$ cat src/rtl/id_ex_stage.sv
// ID/EX pipeline register for the 5-stage RV32I pipeline: load-use bubble, EX hold, flush, WB bypass.
// Define ID_EX_STALL_CNT_EN to add saturating lu_stall_count / ex_hold_count outputs.
package rv32i_types;
  typedef enum logic [6:0] {
    op_lui   = 7'b0110111,
    op_auipc = 7'b0010111,
    op_jal   = 7'b1101111,
    op_jalr  = 7'b1100111,
    op_br    = 7'b1100011,
    op_load  = 7'b0000011,
    op_store = 7'b0100011,
    op_imm   = 7'b0010011,
    op_reg   = 7'b0110011,
    op_csr   = 7'b1110011
  } rv32i_opcode;

  typedef struct packed {
    rv32i_opcode opcode;
    logic [2:0]  aluop;
    logic [2:0]  funct3;
    logic        alu_imm;
    logic        load_regfile;
    logic        mem_read;
    logic        mem_write;
  } rv32i_control_word;
endpackage

module id_ex_stage
  import rv32i_types::*;
#(
  parameter int unsigned XLEN = 32
) (
  input  logic              clk,
  input  logic              rst,
  input  logic              id_valid,
  input  logic [XLEN-1:0]   id_pc,
  input  logic [31:0]       id_instr,
  input  rv32i_control_word id_ctrl,
  input  logic [XLEN-1:0]   id_rs1_data,
  input  logic [XLEN-1:0]   id_rs2_data,
  input  logic              ex_ready,
  input  logic              flush,
  input  logic              wb_load_regfile,
  input  logic [4:0]        wb_rd,
  input  logic [XLEN-1:0]   wb_data,
  output logic              id_stall,
  output logic              ex_valid,
  output logic [XLEN-1:0]   ex_pc,
  output rv32i_control_word ex_ctrl,
  output logic [XLEN-1:0]   ex_rs1_data,
  output logic [XLEN-1:0]   ex_rs2_data,
  output logic [4:0]        ex_rs1,
  output logic [4:0]        ex_rs2,
  output logic [4:0]        ex_rd,
  output logic [XLEN-1:0]   ex_i_imm,
  output logic [XLEN-1:0]   ex_s_imm,
  output logic [XLEN-1:0]   ex_b_imm,
  output logic [XLEN-1:0]   ex_u_imm,
  output logic [XLEN-1:0]   ex_j_imm
`ifdef ID_EX_STALL_CNT_EN
  ,
  output logic [31:0]       lu_stall_count,
  output logic [31:0]       ex_hold_count
`endif
);

  logic [6:0]      opcode;
  logic [4:0]      rs1_idx, rs2_idx, rd_idx;
  logic            uses_rs1, uses_rs2, hazard;
  logic [XLEN-1:0] rs1_fwd, rs2_fwd;
  logic [XLEN-1:0] i_imm, s_imm, b_imm, u_imm, j_imm;

  assign opcode  = id_instr[6:0];
  assign rs1_idx = id_instr[19:15];
  assign rs2_idx = id_instr[24:20];
  assign rd_idx  = id_instr[11:7];

  always_comb begin
    uses_rs1 = !(opcode inside {op_lui, op_auipc, op_jal});
    uses_rs2 = opcode inside {op_br, op_store, op_reg};
    hazard   = ex_valid && ex_ctrl.mem_read && (ex_rd != 5'd0) && id_valid &&
               ((uses_rs1 && (ex_rd == rs1_idx)) || (uses_rs2 && (ex_rd == rs2_idx)));
    id_stall = !flush && (!ex_ready || hazard);
  end

  // Same-cycle WB write is not yet visible in the register file read; x0 never bypassed.
  always_comb begin
    rs1_fwd = id_rs1_data;
    rs2_fwd = id_rs2_data;
    if (wb_load_regfile && (wb_rd != 5'd0) && (wb_rd == rs1_idx)) rs1_fwd = wb_data;
    if (wb_load_regfile && (wb_rd != 5'd0) && (wb_rd == rs2_idx)) rs2_fwd = wb_data;
  end

  assign i_imm = {{(XLEN-12){id_instr[31]}}, id_instr[31:20]};
  assign s_imm = {{(XLEN-12){id_instr[31]}}, id_instr[31:25], id_instr[11:7]};
  assign b_imm = {{(XLEN-12){id_instr[31]}}, id_instr[7], id_instr[30:25], id_instr[11:8], 1'b0};
  assign u_imm = {id_instr[31:12], 12'b0};
  assign j_imm = {{(XLEN-20){id_instr[31]}}, id_instr[19:12], id_instr[20], id_instr[30:21], 1'b0};

  always_ff @(posedge clk or negedge rst) begin
    if (!rst) begin
      ex_valid    <= 1'b0;
      ex_pc       <= '0;
      ex_ctrl     <= '0;
      ex_rs1_data <= '0;
      ex_rs2_data <= '0;
      ex_rs1      <= '0;
      ex_rs2      <= '0;
      ex_rd       <= '0;
      ex_i_imm    <= '0;
      ex_s_imm    <= '0;
      ex_b_imm    <= '0;
      ex_u_imm    <= '0;
      ex_j_imm    <= '0;
    end else if (flush) begin
      ex_valid <= 1'b0;
      ex_ctrl  <= '0;
    end else if (!ex_ready) begin
      ex_valid <= ex_valid;
    end else if (hazard) begin
      ex_valid <= 1'b0;
      ex_ctrl  <= '0;
    end else begin
      ex_valid    <= id_valid;
      ex_ctrl     <= id_valid ? id_ctrl : '0;
      ex_pc       <= id_pc;
      ex_rs1_data <= rs1_fwd;
      ex_rs2_data <= rs2_fwd;
      ex_rs1      <= rs1_idx;
      ex_rs2      <= rs2_idx;
      ex_rd       <= rd_idx;
      ex_i_imm    <= i_imm;
      ex_s_imm    <= s_imm;
      ex_b_imm    <= b_imm;
      ex_u_imm    <= u_imm;
      ex_j_imm    <= j_imm;
    end
  end

`ifdef ID_EX_STALL_CNT_EN
  always_ff @(posedge clk or negedge rst) begin
    if (!rst) begin
      lu_stall_count <= '0;
      ex_hold_count  <= '0;
    end else begin
      if (!flush && ex_ready && hazard && (lu_stall_count != '1))
        lu_stall_count <= lu_stall_count + 32'd1;
      if (!flush && !ex_ready && (ex_hold_count != '1))
        ex_hold_count <= ex_hold_count + 32'd1;
    end
  end
`endif

endmodule
$ cat config.mk
export PLATFORM = ihp-sg13g2
export DESIGN_NAME = id_ex_stage
export DESIGN_NICKNAME = d
export VERILOG_FILES = /design/src/rtl/id_ex_stage.sv
export SDC_FILE = /design/constraint.sdc
export NUM_CORES = 1
export LEC_CHECK = 0
export BUFFER_PORTS_ARGS = -buffer_cell sg13g2_buf_1
export CELL_PAD_IN_SITES_DETAIL_PLACEMENT = 2
export CELL_PAD_IN_SITES_GLOBAL_PLACEMENT = 2
export CORE_UTILIZATION = 28
export CTS_CLUSTER_SIZE = 5
export DETAILED_ROUTE_END_ITERATION = 7
export PLACE_DENSITY_LB_ADDON = 0.2
export RECOVER_POWER = 100
export SLEW_MARGIN = 25
export SYNTH_ARGS = -nofsm -noshare
export SYNTH_HDL_FRONTEND = slang
export SYNTH_SLANG_ARGS = --single-unit
$ cat constraint.sdc
create_clock -name clk -period 1.6 [get_ports clk]
set_input_delay 0 -clock clk [delete_from_list [all_inputs] [get_ports clk]]
set_output_delay 0 -clock clk [all_outputs]
set_load 0.005 [all_outputs]
### Yosys cells after proc, flatten, opt, wreduce, memory -nomap -nowiden

Cells that the tools add are included.
Widths: inputs -> output; s select.

| word-level totals | value |
|---|---|
| bits in registers | 205 |
| output and inout bits | 290 |
| word-level logic and storage cells | 61 |

| operators by class | value |
|---|---|
| equality and inequality tests | 10 |
| mux-type cells | 9 |
| bitwise operators | 2 |
| reductions and logical operators | 21 |

Operators by type and width:

| operator | count |
|---|---|
| $mux 17 | 4 |
| $mux 32 | 2 |
| $eq 7x6->1 const B | 3 |
| $eq 5x5->1 | 4 |
| $eq 7x7->1 const B | 2 |
| $logic_and 1x1->1 | 10 |
| $reduce_bool 5->1 | 2 |
| $eq 7x5->1 const B | 1 |
| $reduce_bool 3->1 | 2 |
| $logic_not 1->1 | 3 |
| $mux 1 | 3 |
| $reduce_and 3->1 | 1 |
| $logic_or 1x1->1 | 2 |
| $not 1->1 | 2 |
| $reduce_bool 2->1 | 1 |

### Logic depth before layout (Yosys ltp)

Gate-level depths: netlist (run 1).

| logic depth | value |
|---|---|
| word-level depth | 9 |
| depth in mapped cells | 8 |
| gate-level depth less buffers | 5 |

### Worst setup path before layout (run 1)

Ideal clock, no wire load.

| timing path | value |
|---|---|
| path kind | flip-flop to flip-flop |
| start | register ex_rd[2] |
| end | register ex_rd[2] |
| library setup time | 0.122 ns |
| data arrival time | 1.216 ns |
| data required time | 1.478 ns |
| slack | 0.262 ns |
| cell stages (with the launch flop) | 9 |
| period minus slack after synthesis | 1.338 ns |
| path through | dfrbpq_1 -> nor4_2 -> a21oi_2 -> and3_2 -> a221oi_1 -> buf_4 -> buf_16 -> buf_16 -> mux2_1 |

| on the way | value |
|---|---|
| word-level cells in the longest chain between the ends | 6 |

Ends and longest elaborated chain:

| item | line | text |
|---|---|---|
| start: declaration | 54 | `output logic [4:0] ex_rd,` |
| start signal: assignment | 131 | `ex_rd <= rd_idx;` |
| $eq 5x5->1 or $reduce_bool 5->1 (tied branches) | 82, 81 |  |
| $logic_and 1x1->1 (on tied branches) | 82, 81 |  |
| $logic_or 1x1->1 or $logic_and 1x1->1 (tied branches) | 82, 81 |  |
| $logic_and 1x1->1 * | 81 | `hazard = ex_valid && ex_ctrl.mem_read && (ex_rd != 5'd0) && id_valid &&` |
| $not 1->1 (no line) * | - |  |
| $reduce_and 3->1 (no line) * | - |  |

Mark *: on every way between the ends. The rest lies on a longest branch, timed or not.
A chain may end at the register's enable or synchronous reset.

==> results.md, run 1 <==
* Most used cell, CP: buf_1
* Final Hold Viols at 0
* First DRT Iteration DRCs at ~260
* Placeable Area at 45320 µm²
* Required @ worst endpoint at 1.84 ns
* Vias at ~6400
* Max-slew headroom at between 80% and 90%
* Area occupied by registers at 6813 µm²
* Slowest cell on the critical path: dfrbpq_1
* Hold EP: ex_ctrl[7]
* #FFs+latches synth at 139
* Switching power at 0.002263 W
* Placed cells at 975
* Root Driver: buf_8
* Final net count at 1401
* Outcome: finished, violations left
* Post-DP HPWL at 33570 µm
* Layout area overhead at 54.69%
* Cell count after synthesis at just under 600
* Sw Share at 19.78%
* Gr ovfl total at 0
* Yosys warnings at 1
* Fill cells at about 2800
* Crit-path max cell delay at around 0.21 ns
* Final setup viols at 0
* # rows at 56
* Routed len/inst at 37.23 µm
* CP max FO at 8
* Failing checks: fanout limit
* Antenna cells at 0
* Fin crit share at 94.45%
* Starting Density at 28.46%
* Total of max-cap violations at 0
* Clock sinks at 139
* CTS Buf Count at 49
* DRC at 0
* Pre-antenna DRT Iters at 4
* FF-to-FF Start: ex_s_imm[4]
* Peak VDD IR at 9519 µV
* CTS clock-pin slew for the worst setup and hold paths at about 0.03 ns
* Largest net degree at the start of global routing at 17
* Initial antenna violation count at 0
* Routability cong. at 0.5697
* Worst hold path startpoint: flush
* Clock power share at 37.4%
* Gr usage total at roughly 9.3%
* Post-layout min period at between 1.5 and 2 ns
* Area of the multi-input gates at 4340 µm²
* Fmax at ~0.66 GHz
* Clock buffer depth at 3
* WL final at about 45000 µm
* CTS tree: done
* Pint at 0.009173 W
* Finished Layout Cells at around 1200
* Worst slew pin tran at between 0.3 and 0.4 ns
* Post-synthesis sequential area ratio at 52.79%
* Share of cells above drive strength 1 at 7.038%
* Chip width at 249.6 µm
* Startpoint types: flop
* IO Port Bufs at 463
* Worst EP arrival at 1.76 ns
* CP Class: reg2reg
* Leakage at 1747 nW
* First-pass GRT wire length at 63480 µm
* Hold_ws at 0.04200 ns
* Slack of the worst reg-to-reg path at 0.09 ns
* Mapped Area at 12900 µm²
* Sequential power share at 47.4%
* H-tree Lvls at 5
* Clock Latency Late Sink at approximately 0.37 ns
* I/O pin count at 478
* Synth unique cells at 31
* DRT antenna net count at 0
* Mean Syn Cell Area at around 22 µm²
* Reg-to-Reg End: ex_i_imm[6]
* Worst Reg-to-Reg Cells at 9
* CP Cell Sequence: nor4_2 -> a21oi_2 -> buf_1 -> a221oi_1 -> buf_2 -> buf_8 -> buf_1 -> buf_4 -> mux2_1
* Worst Skew at 0.008774 ns
* Via-to-Cell Ratio at 5.261
* Die area at between 60000 and 70000 µm²
* Hold Path Class: in2reg
* Slew Viols, Final at 0
* CP Capture Type: flop
* Pwr/cell area at around 570 nW/µm²
* Max-fanout violation count at 1
* Tap Count at 0
* Die Y at 249.6 µm
* Comb pwr share at between 15 and 20%
* WHS Path Cells at 4
* Vias in the first global route at a little over 7000
-- placed cells by master (no fill, tap or decap), drive strengths merged, types with 3 or more instances in the layout --
cell type    netlist  final
a21o              18     18
a21oi              4      4
and2              18     18
buf              175    610
dfrbpq           139    139
dlygate4sd3        0    176
inv                5     16
mux2             185    185
nand3              3      3
nand4              3      3
nor4               3      3
tielo              1     14
xnor2             11     11
xor2               9      9
-- kinds of logic (layout without fill, tap and decap cells) --
| logic type | count (synthesis) | after routing | share of synthesized area [%] |
|---|---|---|---|
| mux | 185 | 185 | 26.04 |
| buf+inv | 180 | 802 | 13.50 |
| flops | 139 | 139 | 52.79 |
| simple gates | 36 | 36 | 2.884 |
| compound gates | 26 | 26 | 2.475 |
| xor+xnor | 20 | 20 | 2.251 |
| other cells | 1 | 14 | 0.05627 |
-- routing by layer --
| metal | track usage [%] | part of all wire, % | routed length (µm) | up-vias |
|---|---|---|---|---|
| Metal1 | - | - | - | 3232 |
| Metal2 | 23.70 | 56 | 25540 | 3130 |
| Metal3 | 14.08 | 42 | 19300 | 67 |
| Metal4 | 0.3073 | 1.5 | 662 | 0 |
| Metal5 | 0 | 0 | 0 | - |
-- cell type report --
type                       instances  area share [%]
inverter                           5          0.1364
sequential                       139           34.15
tie                               14          0.5092
timing repair buffer             737           35.62
clock inverter                    11          0.3001
multi-input combinational        267           21.75
clock buffer                      49           7.538
-- worst max-delay path, delay by kind of cell, from the launching register on --
| family | cells | cell delay [ns] |
|---|---|---|
| AO/OA/AOI/OAI | 2 | 0.24 |
| AND/OR/NAND/NOR | 1 | 0.17 |
| buffers and inverters | 5 | 0.60 |
| multiplexers | 1 | 0.17 |
| flip-flops | 1 | 0.21 |
-- through the flow --
stage	util (%)	power [W]	setup WS, ns	cell area [µm²]	TNS [ns]
global route	44.03	0.01191	-0.03768	19950	-0.2009
global placement	33.98	0.006876	-0.03686	15400	-1.042
CTS	43.85	0.01149	0.004714	19870	0
floorplan	-	0.006178	0.2616	12990	0
detailed placement	33.99	0.006891	-0.1929	15400	-4.962
finish	44.03	0.01144	0.08877	19950	0
-- cells in the mapped netlist --
| library cell | instances | area (µm²) |
|---|---|---|
| a21o_1 | 18 | 228.6 |
| a21oi_1 | 3 | 27.22 |
| a21oi_2 | 1 | 14.52 |
| a221oi_1 | 2 | 29.03 |
| a22oi_1 | 1 | 10.85 |
| and2_1 | 18 | 163.3 |
| and3_1 | 1 | 12.70 |
| and3_2 | 1 | 12.70 |
| buf_1 | 157 | 1139 |
| buf_16 | 10 | 453.6 |
| buf_2 | 4 | 36.29 |
| buf_4 | 1 | 14.52 |
| buf_8 | 3 | 70.76 |
| dfrbpq_1 | 139 | 6809 |
| inv_1 | 5 | 27.22 |
| mux2_1 | 184 | 3338 |
| mux2_2 | 1 | 19.96 |
| nand2_1 | 1 | 7.258 |
| nand2b_1 | 1 | 9.072 |
| nand3_1 | 3 | 27.22 |
| nand3b_1 | 1 | 12.70 |
| nand4_1 | 3 | 32.66 |
| nor2_1 | 1 | 7.258 |
| nor3_1 | 2 | 18.14 |
| nor4_1 | 1 | 10.89 |
| nor4_2 | 2 | 43.55 |
| o21ai_1 | 1 | 9.072 |
| or4_1 | 1 | 14.52 |
| tielo | 1 | 7.258 |
| xnor2_1 | 11 | 159.7 |
| xor2_1 | 9 | 130.6 |
-- worst max path at each step --
stage | from | end | depth (start not counted)
finish | ex_s_imm[4] | ex_i_imm[6] | 9
CTS | ex_rd[2] | ex_pc[12] | 11
floorplan | ex_rd[2] | ex_rd[2] | 8
global route | ex_rd[2] | id_stall | 9
detailed placement | ex_s_imm[4] | ex_pc[12] | 9
global placement | ex_s_imm[4] | ex_i_imm[8] | 8
-- power by group through the flow --
| stage | Combinational, W | Sequential [W] | Clock (W) |
|---|---|---|---|
| after CTS | 0.00172 | 0.00542 | 0.00434 |
| after global placement | 0.00143 | 0.00545 | 0 |
| after global routing | 0.00189 | 0.00547 | 0.00455 |
| final | 0.00173 | 0.00542 | 0.00428 |
| after detailed placement | 0.00145 | 0.00544 | 0 |
| after floorplan | 0.000737 | 0.00544 | 0 |
-- sequential cells by signal, indices dropped and copies added (netlist names) --
name,flops
ex_u_imm,4
ex_valid,1
ex_i_imm,8
ex_s_imm,1
ex_rs1_data,32
ex_rs1,4
ex_rd,4
ex_rs2_data,32
ex_rs2,4
ex_pc,32
ex_ctrl,17
-- repair_timing --
action                                  4_1_cts  5_1_grt
setup buffers                                 2        9
pin swaps                                     3        7
hold endpoints to repair                    139        0
endpoints found under the setup margin       88       89
resized for setup                             4       12
hold buffers                                176        0
(Power assumes the default switching activity.)
==> run 2: changes to the inputs <==
==> constraint.sdc (replaced) <==
create_clock -name clk -period 1.6 [get_ports clk]
set_input_delay 0.24 -clock clk [delete_from_list [all_inputs] [get_ports clk]]
set_output_delay 0.24 -clock clk [all_outputs]
set_load 0.005 [all_outputs]
==> run 2 against run 1 <==
Compared with the run above:
- the flow still finishes with violations (fanout limit)
- sequential cell count stayed put
- setup slack got worse by 0.043 ns
- hold slack better by 0.011 ns
- register-to-register slack worse by 0.03 ns
- die area unchanged
- non-clock buffer count down 172
- global-route usage shrank 1.3 points
- via count fell by 15%
- sequential power about the same
- critical endpoint is now id_stall
- largest cell class is now registers
- largest power group unchanged
==> results.md, run 2 (synthesis gave the netlist of run 1 again) <==
* I/O pin count at 478 (unchanged)
* Vias in the first global route at 6361 (-12%)
* Root Driver: buf_8
* Placeable Area at 45320 µm² (unchanged)
* Die Y at 249.6 µm (unchanged)
* Placed cells at 982 (+0.72%)
* Metal4 wire length at 186 µm (-72%)
* H-tree Lvls at 5 (unchanged)
* Final setup viols at 0 (unchanged)
* Routed len/inst at 37.39 µm (+0.43%)
* Slew Viols, Final at 0 (unchanged)
* Starting Density at 28.46% (unchanged)
* Largest regs: ex_pc x32, ex_rs1_data x32, ex_rs2_data x32
* IO Port Bufs at 463 (unchanged)
* Leakage at 1848 nW (+5.8%)
* Routability cong. at 0.5653 (-0.77%)
* Clock sinks at 139 (unchanged)
* Clock Latency Late Sink at 0.37 ns (about the same)
* DR top layer: Metal4
* CTS clock-pin slew for the worst setup and hold paths at 0.03 ns (about the same)
* WHS Path Cells at 2 (-2)
* Startpoint types: flop
* WL final at 39260 µm (-14%)
* Largest net degree at the start of global routing at 17 (unchanged)
* CP Cell Sequence: xor2_1 -> or4_1 -> nor4_2 -> a22oi_1 -> a21oi_1 -> buf_2
* Slack of the worst reg-to-reg path at 0.06 ns (-0.03 ns)
* # rows at 56 (unchanged)
* Final setup TNS at 0 ns (unchanged)
* DRT antenna net count at 0 (unchanged)
* Initial antenna violation count at 0 (unchanged)
* Gr ovfl total at 0 (unchanged)
* Final net count at 1229 (-12%)
* Clock buffer depth at 3 (unchanged)
* Failing checks: fanout limit
* First-pass GRT wire length at 54460 µm (-14%)
* Via-to-Cell Ratio at 5.192 (-1.3%)
* Hold-fix buffers at CTS at 0 (-100%)
* CP Class: reg2out
* CP max FO at 4 (-4)
* Post-DP HPWL at 33660 µm (+0.28%)
* Post-layout util at 37.98% (-6.0 points)
* Antenna cells at 0 (unchanged)
* Hold Path Class: in2reg
* WL Metal3 at 18070 µm (-6.3%)
* First DRT Iteration DRCs at 167 (-37%)
* CTS Buf Count at 49 (unchanged)
* Gr usage total at 7.983% (-1.3 points)
* RSZ-0062 raised after global routing: yes
* Pwr/cell area at 646.3 nW/µm² (+13%)
* Vias at 5452 (-15%)
* Crit-path max cell delay at 0.20 ns (about the same)
* Tap Count at 0 (unchanged)
* Commonest non-fill, non-tap cell in the layout: buf_1
* Slowest cell on the critical path: dfrbpq_2
* DRC at 0 (unchanged)
* Worst Reg-to-Reg Cells at 9 (unchanged)
* Fmax at 0.6432 GHz (-2.8%)
* Post-layout min period at 1.555 ns (+0.04342 ns)
* Max-fanout violation count at 1 (unchanged)
* Fin crit share at 97.17% (+2.7 points)
* Share of cells above drive strength 1 at 8.667% (+1.6 points)
* Required @ worst endpoint at 1.36 ns (-0.48 ns)
* Peak VDD IR at 7284 µV (-23%)
* Layout area overhead at 33.44%
* Max-slew headroom at 89.98% (+2.8 points)
* Worst Skew at 0.008564 ns (-0.0002100 ns)
* Chip width at 249.6 µm (unchanged)
* Pre-antenna DRT Iters at 4 (unchanged)
* Die area at 62320 µm² (unchanged)
* Most frequent cells in the layout: buf_1 (532), mux2_1 (184), dfrbpq_1 (135)
* Worst EP arrival at 1.31 ns (-0.45 ns)
* Worst slew pin tran at 0.2512 ns (-0.06955 ns)
* Final Hold Viols at 0 (unchanged)
* Finished Layout Cells at 1050 (-14%)
* Outcome: finished, violations left
* Total of max-cap violations at 0 (unchanged)
* Wire length on Metal2 at 21000 µm (-18%)
* CTS tree: done
* Hold_ws at 0.05258 ns (+0.01058 ns)
* CP Capture Type: output pin
==> run 2: cell types whose count changed in the layout (fill, tap and decap cells not counted), sizes merged <==
| cell | previous run | this run |
|---|---|---|
| dlygate4sd3 | 176 | 0 |
| buf | 610 | 614 |
==> run 2: stage by stage <==
step,setup slack (ns),total power (W),cell area (µm²)
2_1_floorplan,0.2616,0.006178,12990
6_report,0.04535,0.01112,17210
3_3_place_gp,-0.01581,0.006887,15580
5_1_grt,-0.04005,0.01157,17210
4_1_cts,0.0003698,0.01125,17170
3_5_place_dp,-0.003340,0.006911,15580
==> run 2: worst paths after layout <==
path                             from          end
hold reg to reg              ex_pc[1]     ex_pc[1]
hold / removal             id_ctrl[1]   ex_ctrl[1]
max in group asynchronous         rst     ex_pc[5]
min in group asynchronous         rst    ex_rs2[0]
setup / recovery             ex_rd[3]     id_stall
setup reg to reg             ex_rd[0]  ex_i_imm[8]
==> run 2: where the power goes <==
part	total (W)	internal, W	switching (W)
combinational	0.00143	0.000753	0.000675
clock	0.00428	0.00298	0.00130
sequential	0.00542	0.00522	0.000192
total	0.0111	0.00896	0.00216
==> run 2: area by class of cell <==
cell class / instances / area, µm²
Clock inverter: 11 / 59.88
Clock buffer: 49 / 1504
Multi-Input combinational cell: 267 / 4340
Tie cell: 14 / 101.6
Fill cell: 3019 / 28110
Sequential cell: 139 / 6817
Timing Repair Buffer: 565 / 4362
Inverter: 5 / 27.22
==> run 2: worst max-delay path, delay by kind of cell (launching register included) <==
kind / cells / cell delay, ns
compound gates: 2 / 0.21
xor+xnor: 1 / 0.11
buf+inv: 1 / 0.11
flops: 1 / 0.20
simple gates: 2 / 0.32
==> run 2: what timing repair did <==
item	CTS	global route
setup buffers	1	7
resized for setup	7	7
pin swaps	2	7
endpoints found under the setup margin	4	87
==> run 2: per-layer routing <==
metal | GRT usage [%] | vias up
Metal1 | - | 2892
Metal5 | 0 | -
Metal4 | 0.01397 | 0
Metal3 | 13.07 | 22
Metal2 | 19.45 | 2538
==> run 3: changes to the inputs <==
- CTS_BUF_LIST: not set -> sg13g2_buf_16
==> run 3 against run 2 <==
Compared with the run above:
- the run still ends with fanout limit unresolved
- final area rose by 3.7%
- global-route usage barely moved
- sequential cell count did not move
- largest power group is now the clock network
- cell count fell by 0.38%
- routed wire length rose by 0.44%
- total power rose by 15%
- critical endpoint unchanged
- maximum frequency rose by 1.2%
- register-to-register slack barely moved
- clock skew rose by 0.015 ns
- critical path depth did not move
- clock power rose by 40%
- die area did not move
==> results.md, run 3 (synthesis gave the netlist of run 1 again) <==
* Hold-fix buffers at CTS at 0 (unchanged)
* Post-layout min period at 1.537 ns (-0.01787 ns)
* Post-DP HPWL at 33660 µm (unchanged)
* Max-slew headroom at 90.30% (+0.32 points)
* Worst Skew at 0.02341 ns (+0.01484 ns)
* RSZ-0062 raised after global routing: yes
* Slew Viols, Final at 0 (unchanged)
* DRT antenna net count at 0 (unchanged)
* Outcome: finished, violations left
* Post-layout util at 39.39% (+1.4 points)
* Fmax at 0.6507 GHz (+1.2%)
* Final Hold Viols at 0 (unchanged)
* H-tree Lvls at 5 (unchanged)
* CP Class: reg2out
* Gr usage total at 8.000% (+0.017 points)
* First-pass GRT wire length at 54660 µm (+0.37%)
* CTS clock-pin slew for the worst setup and hold paths at 0.02 ns (about the same)
* WL Metal3 at 18110 µm (+0.21%)
* Placed cell areas at 15580 µm² (unchanged)
* Post-route cell area at 17850 µm² (+3.7%)
* First DRT Iteration DRCs at 174 (+4.2%)
* Pint at 0.01042 W (+16%)
* IO Port Bufs at 463 (unchanged)
* Hold_ws at 0.1272 ns (+0.07463 ns)
* Clock Latency Late Sink at 0.30 ns (-0.07 ns)
* Failing checks: fanout limit
* Finished Layout Cells at 1046 (-0.38%)
* Commonest non-fill, non-tap cell in the layout: buf_1
* Final net count at 1225 (-0.33%)
* Vias in the first global route at 6339 (-0.35%)
* Routed len/inst at 37.70 µm (+0.83%)
* # rows at 56 (unchanged)
* Largest regs: ex_pc x32, ex_rs1_data x32, ex_rs2_data x32
* Routability cong. at 0.5653 (unchanged)
* Die area at 62320 µm² (unchanged)
* Worst EP arrival at 1.30 ns (about the same)
* Max-fanout violation count at 1 (unchanged)
* Largest net degree at the start of global routing at 17 (unchanged)
* I/O pin count at 478 (unchanged)
* Tap Count at 0 (unchanged)
* Peak VDD IR at 8818 µV (+21%)
* Most frequent cells in the layout: buf_1 (530), mux2_1 (184), dfrbpq_1 (136)
* Startpoint types: flop
* WL final at 39440 µm (+0.44%)
* Metal4 wire length at 225 µm (+21%)
* Final setup viols at 0 (unchanged)
* Chip width at 249.6 µm (unchanged)
* Placeable Area at 45320 µm² (unchanged)
* Share of cells above drive strength 1 at 8.413% (-0.25 points)
* Initial antenna violation count at 0 (unchanged)
* Pre-antenna DRT Iters at 4 (unchanged)
* Clock sinks at 139 (unchanged)
* Via-to-Cell Ratio at 5.243 (+0.97%)
* Switching power at 0.002413 W (+12%)
* Pwr/cell area at 719.1 nW/µm² (+11%)
* Sw Share at 18.80% (-0.65 points)
* Wire length on Metal2 at 21100 µm (+0.46%)
* Gr ovfl total at 0 (unchanged)
* Clock buffer depth at 3 (unchanged)
* Vias at 5484 (+0.59%)
* Comb pwr share at 11.0% (-1.8 points)
* CP max FO at 4 (unchanged)
* Sequential power share at 42.3% (-6.4 points)
* Hold Path Class: in2reg
* Placed cells at 982 (unchanged)
* Die Y at 249.6 µm (unchanged)
* CP Capture Type: output pin
* Antenna cells at 0 (unchanged)
* Total of max-cap violations at 0 (unchanged)
* Fin crit share at 96.05% (-1.1 points)
* Required @ worst endpoint at 1.36 ns (about the same)
* CTS Buf Count at 49 (unchanged)
* Starting Density at 28.46% (unchanged)
* Worst slew pin tran at 0.2432 ns (-0.007973 ns)
* Root Driver: buf_16
* Layout area overhead at 38.39%
* Leakage at 1828 nW (-1.0%)
* DRC at 0 (unchanged)
* Clock power share at 46.7% (+8.2 points)
* CTS tree: done
==> run 3: cell count changes in the layout (fill, tap and decap cells not counted), sizes merged <==
cell,before,now
buf,614,610
==> run 3: final cells by class <==
type                            instances  area (µm²)
Sequential cell                       139        6815
Clock inverter                         11       59.88
Tie cell                               14       101.6
Clock buffer                           49        2223
Timing Repair Buffer                  561        4284
Fill cell                            2965       27470
Inverter                                5       27.22
Multi-Input combinational cell        267        4340
==> run 3: power groups by stage <==
stage / Clock [W] / Combinational (W) / Sequential (W)
final: 0.00599 / 0.00142 / 0.00542
after global routing: 0.00625 / 0.00157 / 0.00547
after CTS: 0.00607 / 0.00146 / 0.00543
after detailed placement: 0 / 0.00146 / 0.00545
after global placement: 0 / 0.00144 / 0.00545
after floorplan: 0 / 0.000737 / 0.00544
==> run 3: path summary, 6_finish.rpt <==
check                                start              end  slack, ns  cells after the start
max                               ex_rd[3]         id_stall       0.06                      6
min                             id_ctrl[0]       ex_ctrl[0]       0.13                      2
max reg2reg                    ex_s_imm[4]      ex_i_imm[8]       0.07                      8
min reg2reg                ex_rs1_data[23]  ex_rs1_data[23]       0.31                      1
max in group asynchronous              rst         ex_pc[5]       0.63                      4
min in group asynchronous              rst        ex_rs2[0]       0.43                      2
==> run 3: worst max-delay path, stage by stage, from the launching register on <==
cell	delay, ns
dfrbpq_2	0.20
xor2_1	0.11
or4_1	0.18
nor4_2	0.17
a22oi_1	0.12
a21oi_1	0.10
buf_2	0.11
==> run 3: what timing repair did <==
action | CTS | global route
resized for setup | 1 | 5
gates cloned | 0 | 0
setup buffers | 1 | 3
pin swaps | 1 | 8
endpoints found under the setup margin | 2 | 87
==> run 3: per-layer routing <==
| metal | track usage, % | part of all wire, % | up-vias |
|---|---|---|---|
| Metal1 | - | - | 2885 |
| Metal2 | 19.45 | 54 | 2577 |
| Metal3 | 13.10 | 46 | 22 |
| Metal4 | 0.05588 | 0.57 | 0 |
| Metal5 | 0 | 0 | - |
==> run 3: per-stage QoR <==
step / power (W) / worst slack (ns) / setup TNS, ns
CTS: 0.01296 / 0.006128 / 0
global route: 0.01329 / -0.07310 / -1.892
detailed placement: 0.006911 / -0.003340 / -0.01237
floorplan: 0.006178 / 0.2616 / 0
global placement: 0.006887 / -0.01581 / -0.02495
finish: 0.01284 / 0.06322 / 0
